[config.mk]
export PLATFORM = ihp-sg13g2
export DESIGN_NAME = simple_decode_pipe
export DESIGN_NICKNAME = d
export VERILOG_FILES = /design/src/rtl/simple_decode_pipe.sv
export SDC_FILE = /design/constraint.sdc
export NUM_CORES = 1
export LEC_CHECK = 0
export BUFFER_PORTS_ARGS = -buffer_cell sg13g2_buf_4
export CAP_MARGIN = 10
export CORE_MARGIN = 22
export CORE_UTILIZATION = 49
export CTS_CLUSTER_DIAMETER = 150
export CTS_CLUSTER_SIZE = 7
export DETAILED_ROUTE_END_ITERATION = 8
export HOLD_SLACK_MARGIN = 0.12
export PLACE_DENSITY = 0.77
export SLEW_MARGIN = 20
export SYNTH_ARGS = -nofsm -noshare
export SYNTH_HDL_FRONTEND = slang
export SYNTH_SLANG_ARGS = --single-unit
[constraint.sdc]
create_clock -name CLOCK -period 1.2 [get_ports CLOCK]
set_clock_uncertainty 0.2 [all_clocks]
set_input_delay 0.12 -clock CLOCK [delete_from_list [all_inputs] [get_ports CLOCK]]
set_output_delay 0.12 -clock CLOCK [all_outputs]
set_load 0.02 [all_outputs]
[src/rtl/simple_decode_pipe.sv]
// SIMPLE instruction decoder: valid/ready intake, one-cycle registered decode,
// DEPTH-entry write scoreboard for RAW stalls, flush and sticky halt.
module simple_decode_pipe #(
    parameter int DEPTH    = 3,
    parameter int DATA_W   = 16,
    parameter bit SEXT_IMM = 1'b1
) (
    input  logic              CLOCK,
    input  logic              RESET,
    input  logic [15:0]       EXEC,
    input  logic              EXEC_VALID,
    output logic              EXEC_READY,
    input  logic              FLUSH,
    output logic              DEC_VALID,
    output logic [3:0]        S_ALU,
    output logic [2:0]        registerAddress1,
    output logic [2:0]        registerAddress2,
    output logic [2:0]        WB_ADDR,
    output logic              REG_WRITE,
    output logic              MEM_READ,
    output logic              MEM_WRITE,
    output logic              BRANCH,
    output logic              IMM_SEL,
    output logic              HALT,
    output logic              ILLEGAL,
    output logic [2:0]        BR_COND,
    output logic [DATA_W-1:0] IMM
);

    typedef struct packed {
        logic [3:0]        s_alu;
        logic [2:0]        ra1;
        logic [2:0]        ra2;
        logic [2:0]        wb_addr;
        logic              reg_write;
        logic              mem_read;
        logic              mem_write;
        logic              branch;
        logic [2:0]        br_cond;
        logic              imm_sel;
        logic              halt;
        logic              illegal;
        logic [DATA_W-1:0] imm;
    } dec_t;

    localparam logic [1:0] OP_LD  = 2'b00;
    localparam logic [1:0] OP_ST  = 2'b01;
    localparam logic [1:0] OP_ALU = 2'b11;

    logic [1:0] op1;
    logic [2:0] rs, rd;
    logic [7:0] d;
    logic [3:0] op3;

    assign op1 = EXEC[15:14];
    assign rs  = EXEC[13:11];
    assign rd  = EXEC[10:8];
    assign d   = EXEC[7:0];
    assign op3 = EXEC[7:4];

    dec_t              dec, dec_q;
    logic              rd_rs, rd_rd, ill;
    logic [DATA_W-1:0] imm_ext;
    logic              dec_valid_q, halted;
    logic              hazard, accept;

    logic [DEPTH-1:0]       sb_vld;
    logic [DEPTH-1:0][2:0]  sb_addr;
    logic [DEPTH-1:0]       sb_hit;

    always_comb begin
        imm_ext      = '0;
        imm_ext[7:0] = d;
        if (SEXT_IMM) begin
            for (int i = 8; i < DATA_W; i++) imm_ext[i] = d[7];
        end
    end

    // rd_rs / rd_rd flag which source fields feed the hazard compare.
    always_comb begin
        dec     = '0;
        rd_rs   = 1'b0;
        rd_rd   = 1'b0;
        ill     = 1'b0;
        dec.ra1 = rs;
        dec.ra2 = rd;
        dec.imm = imm_ext;
        case (op1)
            OP_ALU: begin
                dec.s_alu = op3;
                case (op3)
                    4'd0, 4'd1, 4'd2, 4'd3, 4'd4: begin
                        rd_rs         = 1'b1;
                        rd_rd         = 1'b1;
                        dec.reg_write = 1'b1;
                        dec.wb_addr   = rd;
                    end
                    4'd5: begin
                        rd_rs = 1'b1;
                        rd_rd = 1'b1;
                    end
                    4'd6: begin
                        rd_rs         = 1'b1;
                        dec.reg_write = 1'b1;
                        dec.wb_addr   = rd;
                    end
                    4'd8, 4'd9, 4'd10, 4'd11: begin
                        rd_rd         = 1'b1;
                        dec.reg_write = 1'b1;
                        dec.wb_addr   = rd;
                        dec.imm_sel   = 1'b1;
                        dec.imm       = DATA_W'(d[3:0]);
                    end
                    4'd12: begin
                        dec.reg_write = 1'b1;
                        dec.wb_addr   = rd;
                    end
                    4'd13: rd_rs = 1'b1;
                    4'd15: begin
                        dec.s_alu = 4'd0;
                        dec.halt  = 1'b1;
                    end
                    default: ill = 1'b1;
                endcase
            end
            OP_LD: begin
                rd_rd         = 1'b1;
                dec.reg_write = 1'b1;
                dec.wb_addr   = rs;
                dec.mem_read  = 1'b1;
                dec.imm_sel   = 1'b1;
            end
            OP_ST: begin
                rd_rs         = 1'b1;
                rd_rd         = 1'b1;
                dec.mem_write = 1'b1;
                dec.imm_sel   = 1'b1;
            end
            default: begin
                case (rs)
                    3'b000: begin
                        dec.reg_write = 1'b1;
                        dec.wb_addr   = rd;
                        dec.imm_sel   = 1'b1;
                    end
                    3'b100: begin
                        dec.branch  = 1'b1;
                        dec.br_cond = 3'b111;
                    end
                    3'b111: begin
                        if (rd[2]) begin
                            ill = 1'b1;
                        end else begin
                            dec.branch  = 1'b1;
                            dec.br_cond = rd;
                        end
                    end
                    default: ill = 1'b1;
                endcase
            end
        endcase
        // Illegal words carry only the ILLEGAL flag and never read or write.
        if (ill) begin
            dec         = '0;
            dec.illegal = 1'b1;
            rd_rs       = 1'b0;
            rd_rd       = 1'b0;
        end
    end

    genvar k;
    generate
        for (k = 0; k < DEPTH; k++) begin : g_sb_cmp
            assign sb_hit[k] = sb_vld[k] &&
                               ((rd_rs && (sb_addr[k] == rs)) ||
                                (rd_rd && (sb_addr[k] == rd)));
        end
    endgenerate

    assign hazard     = EXEC_VALID && (|sb_hit);
    assign EXEC_READY = !RESET && !FLUSH && !halted && !hazard;
    assign accept     = EXEC_VALID && EXEC_READY;

    always_ff @(posedge CLOCK) begin
        if (RESET) begin
            dec_valid_q <= 1'b0;
            dec_q       <= '0;
            halted      <= 1'b0;
        end else begin
            dec_valid_q <= accept;
            if (accept) begin
                dec_q <= dec;
                if (dec.halt) halted <= 1'b1;
            end
        end
    end

    // Entry 0 is the instruction accepted this cycle; entry DEPTH-1 retires.
    always_ff @(posedge CLOCK) begin
        if (RESET || FLUSH) begin
            sb_vld  <= '0;
            sb_addr <= '0;
        end else begin
            for (int i = 1; i < DEPTH; i++) begin
                sb_vld[i]  <= sb_vld[i-1];
                sb_addr[i] <= sb_addr[i-1];
            end
            sb_vld[0]  <= accept && dec.reg_write;
            sb_addr[0] <= dec.wb_addr;
        end
    end

    assign DEC_VALID        = dec_valid_q;
    assign S_ALU            = dec_q.s_alu;
    assign registerAddress1 = dec_q.ra1;
    assign registerAddress2 = dec_q.ra2;
    assign WB_ADDR          = dec_q.wb_addr;
    assign REG_WRITE        = dec_q.reg_write;
    assign MEM_READ         = dec_q.mem_read;
    assign MEM_WRITE        = dec_q.mem_write;
    assign BRANCH           = dec_q.branch;
    assign BR_COND          = dec_q.br_cond;
    assign IMM_SEL          = dec_q.imm_sel;
    // HALT is a pulse, unlike the other fields which hold between accepts.
    assign HALT             = dec_q.halt && dec_valid_q;
    assign ILLEGAL          = dec_q.illegal;
    assign IMM              = dec_q.imm;

endmodule

Yosys cells after proc, flatten, opt, wreduce, memory -nomap -nowiden
Cells that the tools add are included.
W data, S select, Z words.
Storage, ports and cells
  register bits: 53
  input port bits: 20
Operators by class
  eq/ne operators: 23
  muxes and demuxes: 28
  reductions and logical operators: 37
Operators with widths (count)
  $mux W39: 1
  $mux W16: 2
  $eq A4 B4 Y1 const B: 7
  $mux W4: 6
  $eq A3 B3 Y1: 6
  $logic_and A1 B1 Y1: 16
  $reduce_or A14 Y1: 1
  $eq A4 B3 Y1 const B: 3
  $mux W1: 12
  $pmux W4 S3: 1
  $reduce_or A11 Y1: 1
  $pmux W1 S2: 5
  $reduce_or A10 Y1: 1
  $eq A4 B2 Y1 const B: 2
  $pmux W4 S2: 1
  $reduce_or A8 Y1: 1
  $eq A3 B3 Y1 const B: 2
  $reduce_or A3 Y1: 2
  $eq A4 B1 Y1 const B: 1
  $logic_not A1 Y1: 4
  $logic_not A4 Y1: 1
  $logic_or A1 B1 Y1: 4
  $reduce_or A2 Y1: 2
  $reduce_or A4 Y1: 1
  other kinds (5): 5

Depth between registers and ports, before layout
Gate-level depths: netlist (run 1).
  depth in word-level cells: 14
  mapped depth: 9
  gate-level depth less buffers: 6

Worst setup path before layout (run 1)
Ideal clock, no wire load.
  path type: input to register
  start point: in EXEC[12]
  end point: reg dec_q (netlist bit IMM[0])
  arrival time: 975 ps
  data required time: 873 ps
  path slack: -102 ps
  stages: 9
  cells stage by stage: buf_4 xnor2_1 nand4_1 nand3_1 a221oi_1 buf_4 buf_8 nand4_1 o21ai_1
Between the ends
  cells in the longest elaborated chain, start to end: 13
Ends and longest elaborated chain
  from (decl): line 10  | input logic [15:0] EXEC,
  $eq A3 B3 Y1 / $logic_not A3 Y1 (equally long branches): line 140  | case (rs)
  $reduce_or A2 Y1 (no line)
  $pmux W1 S2: line 140
  $pmux W1 S2: line 88  | case (op1)
  $mux W1: line 163  | if (ill) begin
  $logic_and A1 B1 Y1, on equally long branches: line 175, 176
  $logic_or A1 B1 Y1: line 175  | ((rd_rs && (sb_addr[k] == rs)) ||
  $logic_and A1 B1 Y1: line 174  | assign sb_hit[k] = sb_vld[k] &&
  $reduce_or A3 Y1: line 180  | assign hazard = EXEC_VALID && (|sb_hit);
  $logic_and A1 B1 Y1: line 180
  $logic_not A1 Y1: line 181  | assign EXEC_READY = !RESET && !FLUSH && !halted && !hazard;
  $logic_and A1 B1 Y1: line 181
  $logic_and A1 B1 Y1: line 182  | assign accept = EXEC_VALID && EXEC_READY;
  to (signal assigned): line 187  | dec_q <= '0;
  to (signal assigned): line 192  | dec_q <= dec;
  to (decl): line 61  | dec_t dec, dec_q;
Several ways; a longest one is shown, not always the timed one.
A chain may end at the register's enable or synchronous reset.

Worst setup path after layout (run 1)
  start point: in EXEC[14]
  end point: reg halted
Between the ends
  cells in the longest elaborated chain, start to end: 13
Ends and longest elaborated chain
  $eq A2 B1 Y1 / $logic_not A2 Y1 (equally long branches): line 88
  $reduce_or A2 Y1 (no line)
  $pmux W1 S2: line 88
  $mux W1: line 163
  $logic_and A1 B1 Y1, on equally long branches: line 175, 176
  $logic_or A1 B1 Y1: line 175
  $logic_and A1 B1 Y1: line 174
  $reduce_or A3 Y1: line 180
  $logic_and A1 B1 Y1: line 180
  $logic_not A1 Y1: line 181
  $logic_and A1 B1 Y1: line 181
  $logic_and A1 B1 Y1: line 182
  $reduce_and A2 Y1 (no line) *
  to (signal assigned): line 188  | halted <= 1'b0;
  to (signal assigned): line 193  | if (dec.halt) halted <= 1'b1;
  to (decl): line 64  | logic dec_valid_q, halted;
Every way passes the cells marked *; elsewhere a longest branch is shown, timed or not.

==> results of run 1 <==
layout by cell type (no fill, tap or decap), drive strengths merged:
cell type / count
a21o: 5
a21oi: 16
a221oi: 1
a22oi: 4
and2: 12
and3: 2
buf: 161
dfrbpq: 45
dlygate4sd1: 1
dlygate4sd3: 39
inv: 13
mux2: 3
nand2: 21
nand2b: 10
nand3: 17
nand3b: 4
nand4: 15
nor2: 11
nor2b: 8
nor3: 5
nor4: 2
o21ai: 20
or2: 1
tiehi: 45
xnor2: 19
xor2: 1
flip-flops by register name, summed over array words and instances (netlist names):
| signal | count |
|---|---|
| IMM_SEL | 1 |
| BRANCH | 1 |
| REG_WRITE | 1 |
| MEM_READ | 1 |
| halted | 1 |
| sb_vld | 3 |
| registerAddress2 | 3 |
| S_ALU | 4 |
| ILLEGAL | 1 |
| dec_q | 1 |
| BR_COND | 3 |
| DEC_VALID | 1 |
| registerAddress1 | 3 |
| sb_addr | 9 |
| IMM | 8 |
| MEM_WRITE | 1 |
| WB_ADDR | 3 |
tightest hold or removal path, stage by stage (launching register included):
cell and delay [ps]:
dfrbpq_1 200, nand3b_1 50, o21ai_1 40
timing repair:
action	in CTS	in global routing
gates resized for setup	45	28
pin swaps	14	13
endpoints found under the setup margin	35	38
hold endpoints to repair	31	2
hold buffers	39	2
setup buffers	15	6
cell usage after synthesis, drive strengths merged:
cell    instances  area (um2)
a21o            5        63.5
a21oi          16         145
a221oi          1        14.5
a22oi           4        43.4
and2           12         109
and3            2        25.4
buf            50         481
dfrbpq         45        2200
inv            10        56.2
mux2            3        54.4
nand2          21         152
nand2b         10        90.7
nand3          17         154
nand3b          4        50.8
nand4          15         163
nor2           11        79.8
nor2b           8        72.6
nor3            5        45.4
nor4            2        21.8
o21ai          20         181
or2             1        9.07
tiehi           1        7.26
xnor2          19         276
xor2            1        14.5
area by class of cell:
| cell class | instances | area [um2] |
|---|---|---|
| clock buffer | 13 | 160 |
| clock inverter | 3 | 16.3 |
| fill | 306 | 1750 |
| inverter | 10 | 67.1 |
| multi-input combinational | 177 | 1860 |
| sequential | 45 | 2220 |
| tie | 45 | 327 |
| timing repair buffer | 188 | 2620 |
kinds of logic (layout without fill, tap and decap cells):
family                 count (synthesis)  count (layout)  share of synthesized area, %
flip-flops                            45              45                          48.8
buffers and inverters                 60             214                          11.9
XOR/XNOR                              20              20                          6.43
multiplexers                           3               3                          1.21
AO/OA/AOI/OAI                         46              46                          9.92
other                                  1              45                         0.161
AND/OR/NAND/NOR                      108             108                          21.6
where the power goes:
part / internal [mW] / total [mW] / switching [mW]
clock network: 0.321 / 0.706 / 0.385
logic: 0.274 / 0.517 / 0.242
registers: 2.07 / 2.08 / 0.0157
how the worst max path moves through the flow:
stage | to | slack [ps]
finish | halted | -530
global route | halted | -560
CTS | EXEC_READY | -330
detailed placement | BR_COND[0] | -430
global placement | halted | -280
floorplan | S_ALU[3] | -90
per-layer routing:
metal	up-vias	part of all wire, %	GRT usage (%)
Metal3	217	39	13.5
Metal4	8	11	0.795
Metal1	1304	-	-
Metal5	-	0.17	0
Metal2	1327	49	25.3
through the flow:
step	hold slack, ps	setup slack, ps	std cells
floorplan	24.7	-87.0	327
global placement	85.9	-277	410
detailed placement	90.0	-432	411
CTS	120	-334	479
global route	133	-562	481
finish	118	-525	481
==> summary.md, run 1 <==
| Metric | Value |
|---|---|
| Max_slew headroom | `roughly nine tenths` |
| Core Box Area | `9030 um2` |
| Largest net degree at the start of global routing | `9` |
| I/O pin cnt | `a little over 60` |
| CP Class | `in2reg` |
| Slowest cell on crit path | `dlygate4sd3_1` |
| Critical path launch point type | `input pin` |
| Worst endpoint required time | `approximately 1100 ps` |
| Via/cell ratio | `between 5 and 6` |
| Register clock-pin slew on the reported worst setup and hold paths | `about 50 ps` |
| Power per cell area | `approximately 450 nW/um2` |
| Overflow after GRT | `0` |
| Path depth of the worst reg2reg path | `10` |
| Period utilization | `144%` |
| RSZ-0062 raised after global routing | `yes` |
| Tot GR Track Use | `9.51%` |
| Pins Over Slew Limit | `0` |
| Final setup TNS | `-15260 ps` |
| Synthesized area per cell | `about 16 um2` |
| Antenna-violating nets left | `0` |
| Nets | `approximately 500` |
| Type of destination of the critical path | `flip-flop` |
| Setup Viol. Count Final | `35` |
| Hold path cells | `2` |
| Die width | `about 140 um` |
| Top fanout value on the critical path | `5` |
| Synth Cell Area | `4520 um2` |
| Yosys warnings | `1` |
| Metal4 wire length | `between 1500 and 2000 um` |
| Cell family with most CP delay | `buffers and inverters` |
| Critical path cell sequence | `buf_4 > dlygate4sd3_1 > inv_1 > a21oi_1 > a221oi_1 > buf_2 > buf_8 > nand4_1 > buf_2 > buf_2 > a21oi_2` |
| Wl on Metal2 | `approximately 7100 um` |
| Pre-Repair DR Iteration Count | `5` |
| Vias in the first global route | `~2.7k` |
| Final hold violation count | `0` |
| Period minus WS final | `about 1700 ps` |
| Seq/Total Area, Yosys | `48.8%` |
| Wire per inst | `~30 um` |
| Site row count | `25` |
| Outcome | `finished with violations` |
| P_leak | `193 nW` |
| Final Cell Area | `a little over 7000 um2` |
| Worst Hold Endpoint | `S_ALU[0]` |
| # DRC | `0` |
| Count of different cell masters after synthesis | `28` |
| CP Depth | `11` |
| Least-Margin Pin Slew | `about 220 ps` |
| Violations in the final reports | `negative setup slack` |
| Fmax | `580 MHz` |
| Hold Path Class | `reg2reg` |
| Power Total | `3.30 mW` |
| First-pass GRT wire length | `between 20000 and 25000 um` |
| Flop-to-flop setup slack | `-460 ps` |
| Min-delay src | `S_ALU[0]` |
| Die Area | `about 20000 um2` |
| CTS root buffer | `buf_4` |
| Antenna violations before repair | `0` |
| FF-to-FF End | `halted` |
| H-tree Lvls | `3` |
| Area growth syn-to-layout | `61.1%` |
| Setup WS post-layout | `-525 ps` |
| Initial Utilization | `50.0%` |
| Placed Area | `slightly below 6000 um2` |
| CP Launch Point | `EXEC[14]` |
| Worst skew pair latency | `about 240 ps` |
| # diodes | `0` |
| Max_cap viols | `0` |
| Share of cells above drive strength 1 | `about a quarter` |
| Critical Path AT | `between 1500 and 2000 ps` |
| Routability cong. | `~0.55` |
| Post-DP HPWL | `just under 8000 um` |
| Wire length on Metal3 | `roughly 5700 um` |
| Synthesized netlist cell count | `~280` |
| CTS tree | `done` |
| Die H | `around 140 um` |
| Critical path's largest stage delay | `450 ps` |
| Tap Count | `0` |
| TritonCTS Buffers | `9` |
| Initial DRC count | `~280` |
| I/O Buffers | `60` |
| R2R Path Start | `sb_addr[1]` |
| Final Core Density | `between 80% and 90%` |
| Clock buffer depth | `2` |
| WP buf/inv | `7` |
| Most frequent cell on the critical path | `buf_2` |
| Max-fanout violation count | `0` |
| Clock sink count | `45` |
| Max VDD drop | `around 4300 uV` |
| Total number of vias | `~2.9k` |
| Register bit total from synthesis | `45` |
| Final WL | `around 15000 um` |
Note: power is estimated with default switching activity, not from simulation.
==> inputs of run 2 (changes only) <==
--- a/config.mk
+++ b/config.mk
@@ -5,6 +5,7 @@
 export SDC_FILE = /design/constraint.sdc
 export NUM_CORES = 1
 export LEC_CHECK = 0
+export ABC_AREA = 1
 export BUFFER_PORTS_ARGS = -buffer_cell sg13g2_buf_4
 export CAP_MARGIN = 10
 export CORE_MARGIN = 22
==> run 2 against run 1 <==
  * The flow still finishes with violations (negative setup slack)
  * Non-clock buffer count up 17
  * Die area grew 1.4%
  * Synthesized area rose by 2.0%
  * Critical path depth up 1
  * Total power about the same
  * Maximum frequency rose by 7.7%
  * Utilization increased by 2.3 points
  * Via count rose by 4.2%
  * Hold slack lost 15 ps
  * Synthesized cell count rose by 15%
  * Critical endpoint is now IMM[2]
  * Largest cell class unchanged
  * Largest power group unchanged
==> summary.md, run 2 <==
| Metric | Value |
|---|---|
| First-pass GRT wire length | `between 15000 and 20000 um` |
| Final hold violation count | `0` |
| Type of destination of the critical path | `flip-flop` |
| Die H | `141 um` |
| Overflow after GRT | `0` |
| Largest Register | `sb_addr` |
| Register bit total from synthesis | `45` |
| # DRC | `0` |
| Net Sw Power | `roughly 0.62 mW` |
| Switching Fraction | `approximately a fifth` |
| Synth Cell Area | `between 4000 and 5000 um2` |
| Hold Path Class | `in2reg` |
| Most common cell in the netlist | `nand2_1` |
| Initial DRC count | `280` |
| Synth top area share | `approximately 48%` |
| Nets | `563` |
| Most common cell after layout, fill and taps aside | `buf_1` |
| Worst skew pair latency | `roughly 230 ps` |
| Period minus WS final | `about 1600 ps` |
| Area growth syn-to-layout | `64.0%` |
| Via/cell ratio | `about 5.4` |
| Largest net degree at the start of global routing | `9` |
| H-tree Lvls | `3` |
| # diodes | `0` |
| Placed Area | `6160 um2` |
| Path depth of the worst reg2reg path | `12` |
| Routability cong. | `around 0.54` |
| Die width | `about 140 um` |
| Worst endpoint required time | `around 1100 ps` |
| FF-to-FF End | `IMM[2]` |
| Final WL | `approximately 13000 um` |
| Vias in the first global route | `2875` |
| Top fanout value on the critical path | `6` |
| Antenna-violating nets left | `0` |
| Most used DFF post-synth | `dfrbpq_1` |
| Initial Utilization | `50.5%` |
| Clock share of power | `20.5%` |
| Max-fanout violation count | `0` |
| I/O pin cnt | `slightly above 60` |
| Pre-CTS WS | `-243 ps` |
| Cts hold-fix bufs | `50` |
| Register clock-pin slew on the reported worst setup and hold paths | `roughly 50 ps` |
| Violations in the final reports | `negative setup slack` |
| Site row count | `25` |
| P_leak | `roughly 180 nW` |
| Least-Margin Pin Slew | `219 ps` |
| RSZ-0062 raised after global routing | `yes` |
| Commonest non-fill, non-tap cells in the layout | `buf_1, buf_4, dlygate4sd3_1, tiehi, nand2_1` |
| Die Area | `19900 um2` |
| Count of different cell masters after synthesis | `24` |
| Setup WS post-layout | `-402 ps` |
| Crit path to | `IMM[2]` |
| Pins Over Slew Limit | `0` |
| Clock buffer depth | `2` |
| Wire per inst | `between 20 and 25 um` |
| Tap Count | `0` |
| Outcome | `finished with violations` |
| Flop-to-flop setup slack | `-400 ps` |
| Core Box Area | `about 9000 um2` |
| Fmax | `~620 MHz` |
| Synthesized netlist cell count | `325` |
| Power per cell area | `437 nW/um2` |
| Critical Path AT | `between 1500 and 2000 ps` |
| Most frequent cells after synthesis | `nand2_1, dfrbpq_1, buf_1` |
| CP Launch Point | `sb_addr[7]` |
| Critical path launch point type | `flip-flop` |
| Max_cap viols | `0` |
| Max VDD drop | `about 4000 uV` |
| CP Class | `reg2reg` |
| Wl on Metal2 | `just under 7000 um` |
| Combinational fraction of design power | `16.0%` |
| CTS root buffer | `buf_4` |
| Fillers | `318` |
| Tot GR Track Use | `8.48%` |
| Yosys warnings | `1` |
| Synth area leader | `dfrbpq_1` |
| Top post-synthesis cells by area | `dfrbpq_1, nand2_1, buf_1` |
| Final Cell Area | `7550 um2` |
| Post-DP HPWL | `a little under 8000 um` |
| Wire length on Metal3 | `4650 um` |
| TritonCTS Buffers | `9` |
| Period utilization | `134%` |
| R2R Path Start | `sb_addr[7]` |
| Synthesized area per cell | `14.2 um2` |
| Max_slew headroom | `91.3%` |
| Clock sink count | `45` |
| Setup Viol. Count Final | `35` |
| Antenna violations before repair | `0` |
| Seq pwr share | `a little under two thirds` |
| Pre-Repair DR Iteration Count | `5` |
| Max FFs per register | `9` |
| Internal power | `~2.7 mW` |
| I/O Buffers | `60` |
| Total number of vias | `between 2k and 3k` |
| Share of cells above drive strength 1 | `a little over a quarter` |
| Seq/Total Area, Yosys | `between 40% and 50%` |
| CTS tree | `done` |
| Metal4 wire length | `~1300 um` |
run 2: kinds of logic (layout without fill, tap and decap cells):
kind of cell	count (synthesis)	count (layout)	share of synthesized area, %
buffers and inverters	61	240	10.3
other	1	45	0.158
XOR/XNOR	18	18	5.67
flip-flops	45	45	47.9
AND/OR/NAND/NOR	183	183	32.5
AO/OA/AOI/OAI	17	17	3.50
run 2: worst min path at each step:
stage	from	endpoint	slack, ps	cells after the start
after CTS	EXEC[6]	halted	70	6
after global routing	EXEC[7]	halted	100	6
after floorplan	RESET	IMM[6]	-30	1
after global placement	IMM[1]	IMM[1]	80	2
after detailed placement	IMM[0]	IMM[0]	90	2
final	EXEC[5]	dec_q[17]	100	6
run 2: worst max-delay path: stages (launching register included):
cell	delay, ps
dfrbpq_2	210
xor2_1	140
buf_1	110
nor2_1	50
nand2_1	50
nand3_1	100
nand2_1	60
nand4_1	140
buf_2	130
nor2_2	100
buf_8	110
nand2_2	50
nand2_2	40
run 2: metal layers:
layer | share of wire, % | track usage (%)
Metal2 | 53 | 23.9
Metal3 | 36 | 11.4
Metal4 | 9.8 | 0.356
Metal5 | 0.62 | 0
run 2: power groups by stage:
stage,clock network [mW],logic (mW),registers [mW]
after floorplan,0,0.200,2.13
after global placement,0,0.376,2.13
after detailed placement,0,0.382,2.13
after CTS,0.678,0.486,2.10
after global routing,0.743,0.563,2.10
final,0.676,0.529,2.10
run 2: repair_timing:
action / CTS / global route
endpoints found under the setup margin: 35 / 38
setup buffers: 6 / 12
resized for setup: 38 / 27
endpoints found under the hold margin: 38 / 2
pin swaps: 18 / 17
run 2: area by class of cell:
type                            count  area (um2)  area share (%)
Inverter                           19         122            1.61
Multi-Input combinational cell    218        2110            28.0
Clock buffer                       13         160            2.11
Tie cell                           45         327            4.32
Clock inverter                      3        16.3           0.216
Sequential cell                    45        2220            29.4
Timing Repair Buffer              205        2600            34.4
run 2: per-stage QoR:
step / hold WS (ps) / cells / setup TNS (ps) / power, mW / util (%)
floorplan: -27.3 / 369 / -2470 / 2.33 / -
global placement: 81.9 / 467 / -6240 / 2.50 / 67.6
detailed placement: 85.4 / 467 / -7740 / 2.51 / 67.6
CTS: 71.8 / 539 / -8450 / 3.26 / 80.9
global route: 104 / 548 / -15090 / 3.40 / 82.8
finish: 103 / 548 / -12950 / 3.30 / 82.8
==> inputs of run 3 (changes only) <==
--- a/config.mk
+++ b/config.mk
@@ -15,6 +15,7 @@
 export DETAILED_ROUTE_END_ITERATION = 8
 export HOLD_SLACK_MARGIN = 0.12
 export PLACE_DENSITY = 0.77
+export REMOVE_ABC_BUFFERS = 1
 export SLEW_MARGIN = 20
 export SYNTH_ARGS = -nofsm -noshare
 export SYNTH_HDL_FRONTEND = slang
==> run 3 against run 2 <==
  * The flow still finishes with violations (negative setup slack)
  * Cell area shrank 1.9%
  * Highest routed layer is now Metal4
  * Clock-buffer cell count shrank 4
  * Clock power shrank 7.8%
  * Largest cell class unchanged
==> summary.md, run 3 (synthesis results as in run 2) <==
| Metric | Value |
|---|---|
| Max_cap viols | `0` |
| Setup WS post-layout | `-331 ps` |
| Nets | `around 550` |
| # DRC | `0` |
| Largest net degree at the start of global routing | `9` |
| Path depth of the worst reg2reg path | `14` |
| Routability cong. | `0.534` |
| TritonCTS Buffers | `9` |
| Cts hold-fix bufs | `43` |
| I/O Buffers | `60` |
| Critical path cell sequence | `xnor2_1 > nand2_1 > nor2_2 > nor2_2 > nand2_1 > nand2b_1 > nand4_1 > buf_2 > buf_2 > buf_8 > buf_16 > nand2b_1 > nand2_2 > nor2_2` |
| Final Core Density | `about four fifths` |
| WP buf/inv | `4` |
| Min-delay src | `EXEC[5]` |
| Critical path's largest stage delay | `200 ps` |
| Initial Utilization | `50.5%` |
| Flop-to-flop setup slack | `-330 ps` |
| Pins Over Slew Limit | `0` |
| Fmax | `653 MHz` |
| Critical path launch point type | `flip-flop` |
| Worst endpoint required time | `roughly 1100 ps` |
| Pre-Repair DR Iteration Count | `4` |
| Period minus WS final | `1530 ps` |
| Final WL | `about 12000 um` |
| Via/cell ratio | `roughly 5.1` |
| Site row count | `25` |
| Final hold violation count | `0` |
| Hold path cells | `6` |
| CTS tree | `done` |
| Max_slew headroom | `slightly above 90%` |
| Post-DP HPWL | `just over 8000 um` |
| Fillers | `350` |
| R2R Path Start | `sb_addr[0]` |
| Antenna violations before repair | `0` |
| CP Class | `reg2reg` |
| Outcome | `finished with violations` |
| WHS | `about 82 ps` |
| Total number of vias | `~2.7k` |
| Final Non-Filler Cells | `529` |
| Critical Path AT | `approximately 1400 ps` |
| Violations in the final reports | `negative setup slack` |
| H-tree Lvls | `3` |
| Cell family with most CP delay | `simple AND/OR/NAND/NOR gates` |
| GR Util Metal4 | `0.380%` |
| Worst Hold Endpoint | `dec_q[17]` |
| Vias in the first global route | `between 2k and 3k` |
| First-pass GRT wire length | `about 18000 um` |
| Register clock-pin slew on the reported worst setup and hold paths | `around 50 ps` |
| Global route hottest layer | `Metal2` |
| Period utilization | `128%` |
| Dpl cells | `between 400 and 500` |
| Least-Margin Pin Slew | `just under 200 ps` |
| Max FFs per register | `9` |
| Wire per inst | `between 20 and 25 um` |
| Max-fanout violation count | `0` |
| Setup Viol. Count Final | `35` |
| Die H | `around 140 um` |
| GRT Metal3 Usage | `between 10% and 20%` |
| Die width | `around 140 um` |
| Max VDD drop | `between 4000 and 5000 uV` |
| Hold Path Class | `in2reg` |
| Worst skew pair latency | `about 230 ps` |
| Clock buffer depth | `2` |
| Grt Metal2 use | `between 20% and 30%` |
| Power per cell area | `approximately 440 nW/um2` |
| Clock sink count | `45` |
| Share of cells above drive strength 1 | `between 20% and 30%` |
| # diodes | `0` |
| Most common cell after layout, fill and taps aside | `buf_4` |
| Area growth syn-to-layout | `60.8%` |
| Core Box Area | `9120 um2` |
| Top fanout value on the critical path | `8` |
| Tap Count | `0` |
| Tot GR Track Use | `between 7 and 8%` |
| Antenna-violating nets left | `0` |
| P_leak | `179 nW` |
| Type of destination of the critical path | `flip-flop` |
| Commonest non-fill, non-tap cells in the layout | `buf_4, buf_1, tiehi, nand2_1, dlygate4sd3_1` |
| Overflow after GRT | `0` |
| FF-to-FF End | `WB_ADDR[1]` |
| Initial DRC count | `195` |
| Most frequent cell on the critical path | `nor2_2` |
| RSZ-0062 raised after global routing | `yes` |
| Slowest cell on crit path | `dfrbpq_2` |
| CTS root buffer | `buf_4` |
| Largest Register | `sb_addr` |
| Die Area | `19900 um2` |
| I/O pin cnt | `61` |
run 3: layer usage:
layer	up-vias	wire length, um
Metal1	1405	-
Metal2	1200	6660
Metal3	117	4290
Metal4	0	711
Metal5	-	0
run 3: worst max path at each step:
stage	startpoint	endpoint	slack, ps	cells past startpoint
floorplan	RESET	IMM[0]	-1340	7
global placement	sb_addr[4]	IMM[1]	-220	12
detailed placement	sb_addr[0]	registerAddress2[0]	-330	12
CTS	sb_addr[7]	EXEC_READY	-280	11
global route	sb_addr[7]	EXEC_READY	-420	11
finish	sb_addr[0]	WB_ADDR[1]	-330	14
run 3: power by group:
part,switching [mW],internal [mW]
logic,0.238,0.279
registers,0.0175,2.08
clock network,0.339,0.283
total,0.594,2.64
run 3: final cells by class:
type                            instances  area (um2)  area share (%)
Timing Repair Buffer                  190        2500            33.7
Sequential cell                        45        2220            30.0
Multi-Input combinational cell        218        2100            28.3
Tie cell                               45         327            4.41
Clock buffer                            9         131            1.76
Inverter                               19         122            1.64
Clock inverter                          3        16.3           0.220
run 3: timing repair:
action	CTS	global route
setup buffers	5	3
endpoints found under the hold margin	40	2
cloned	0	0
endpoints found under the setup margin	35	38
gates resized for setup	36	38
pin swaps	8	9
run 3: worst reg2reg max path, stage delays in order (launching register included):
cell and delay (ps):
dfrbpq_2 200, xnor2_1 110, nand2_1 50, nor2_2 40, nor2_2 60, nand2_1 60
nand2b_1 60, nand4_1 110, buf_2 120, buf_2 90, buf_8 80, buf_16 80
nand2b_1 50, nand2_2 50, nor2_2 70
run 3: stage by stage:
stage	instance area, um2	power, mW	TNS [ps]	setup WS, ps
floorplan	4570	2.29	-36780	-1340
global placement	6110	2.50	-6800	-221
detailed placement	6110	2.51	-9640	-326
CTS	7200	3.22	-8580	-281
global route	7410	3.33	-11960	-421
finish	7410	3.24	-9740	-331
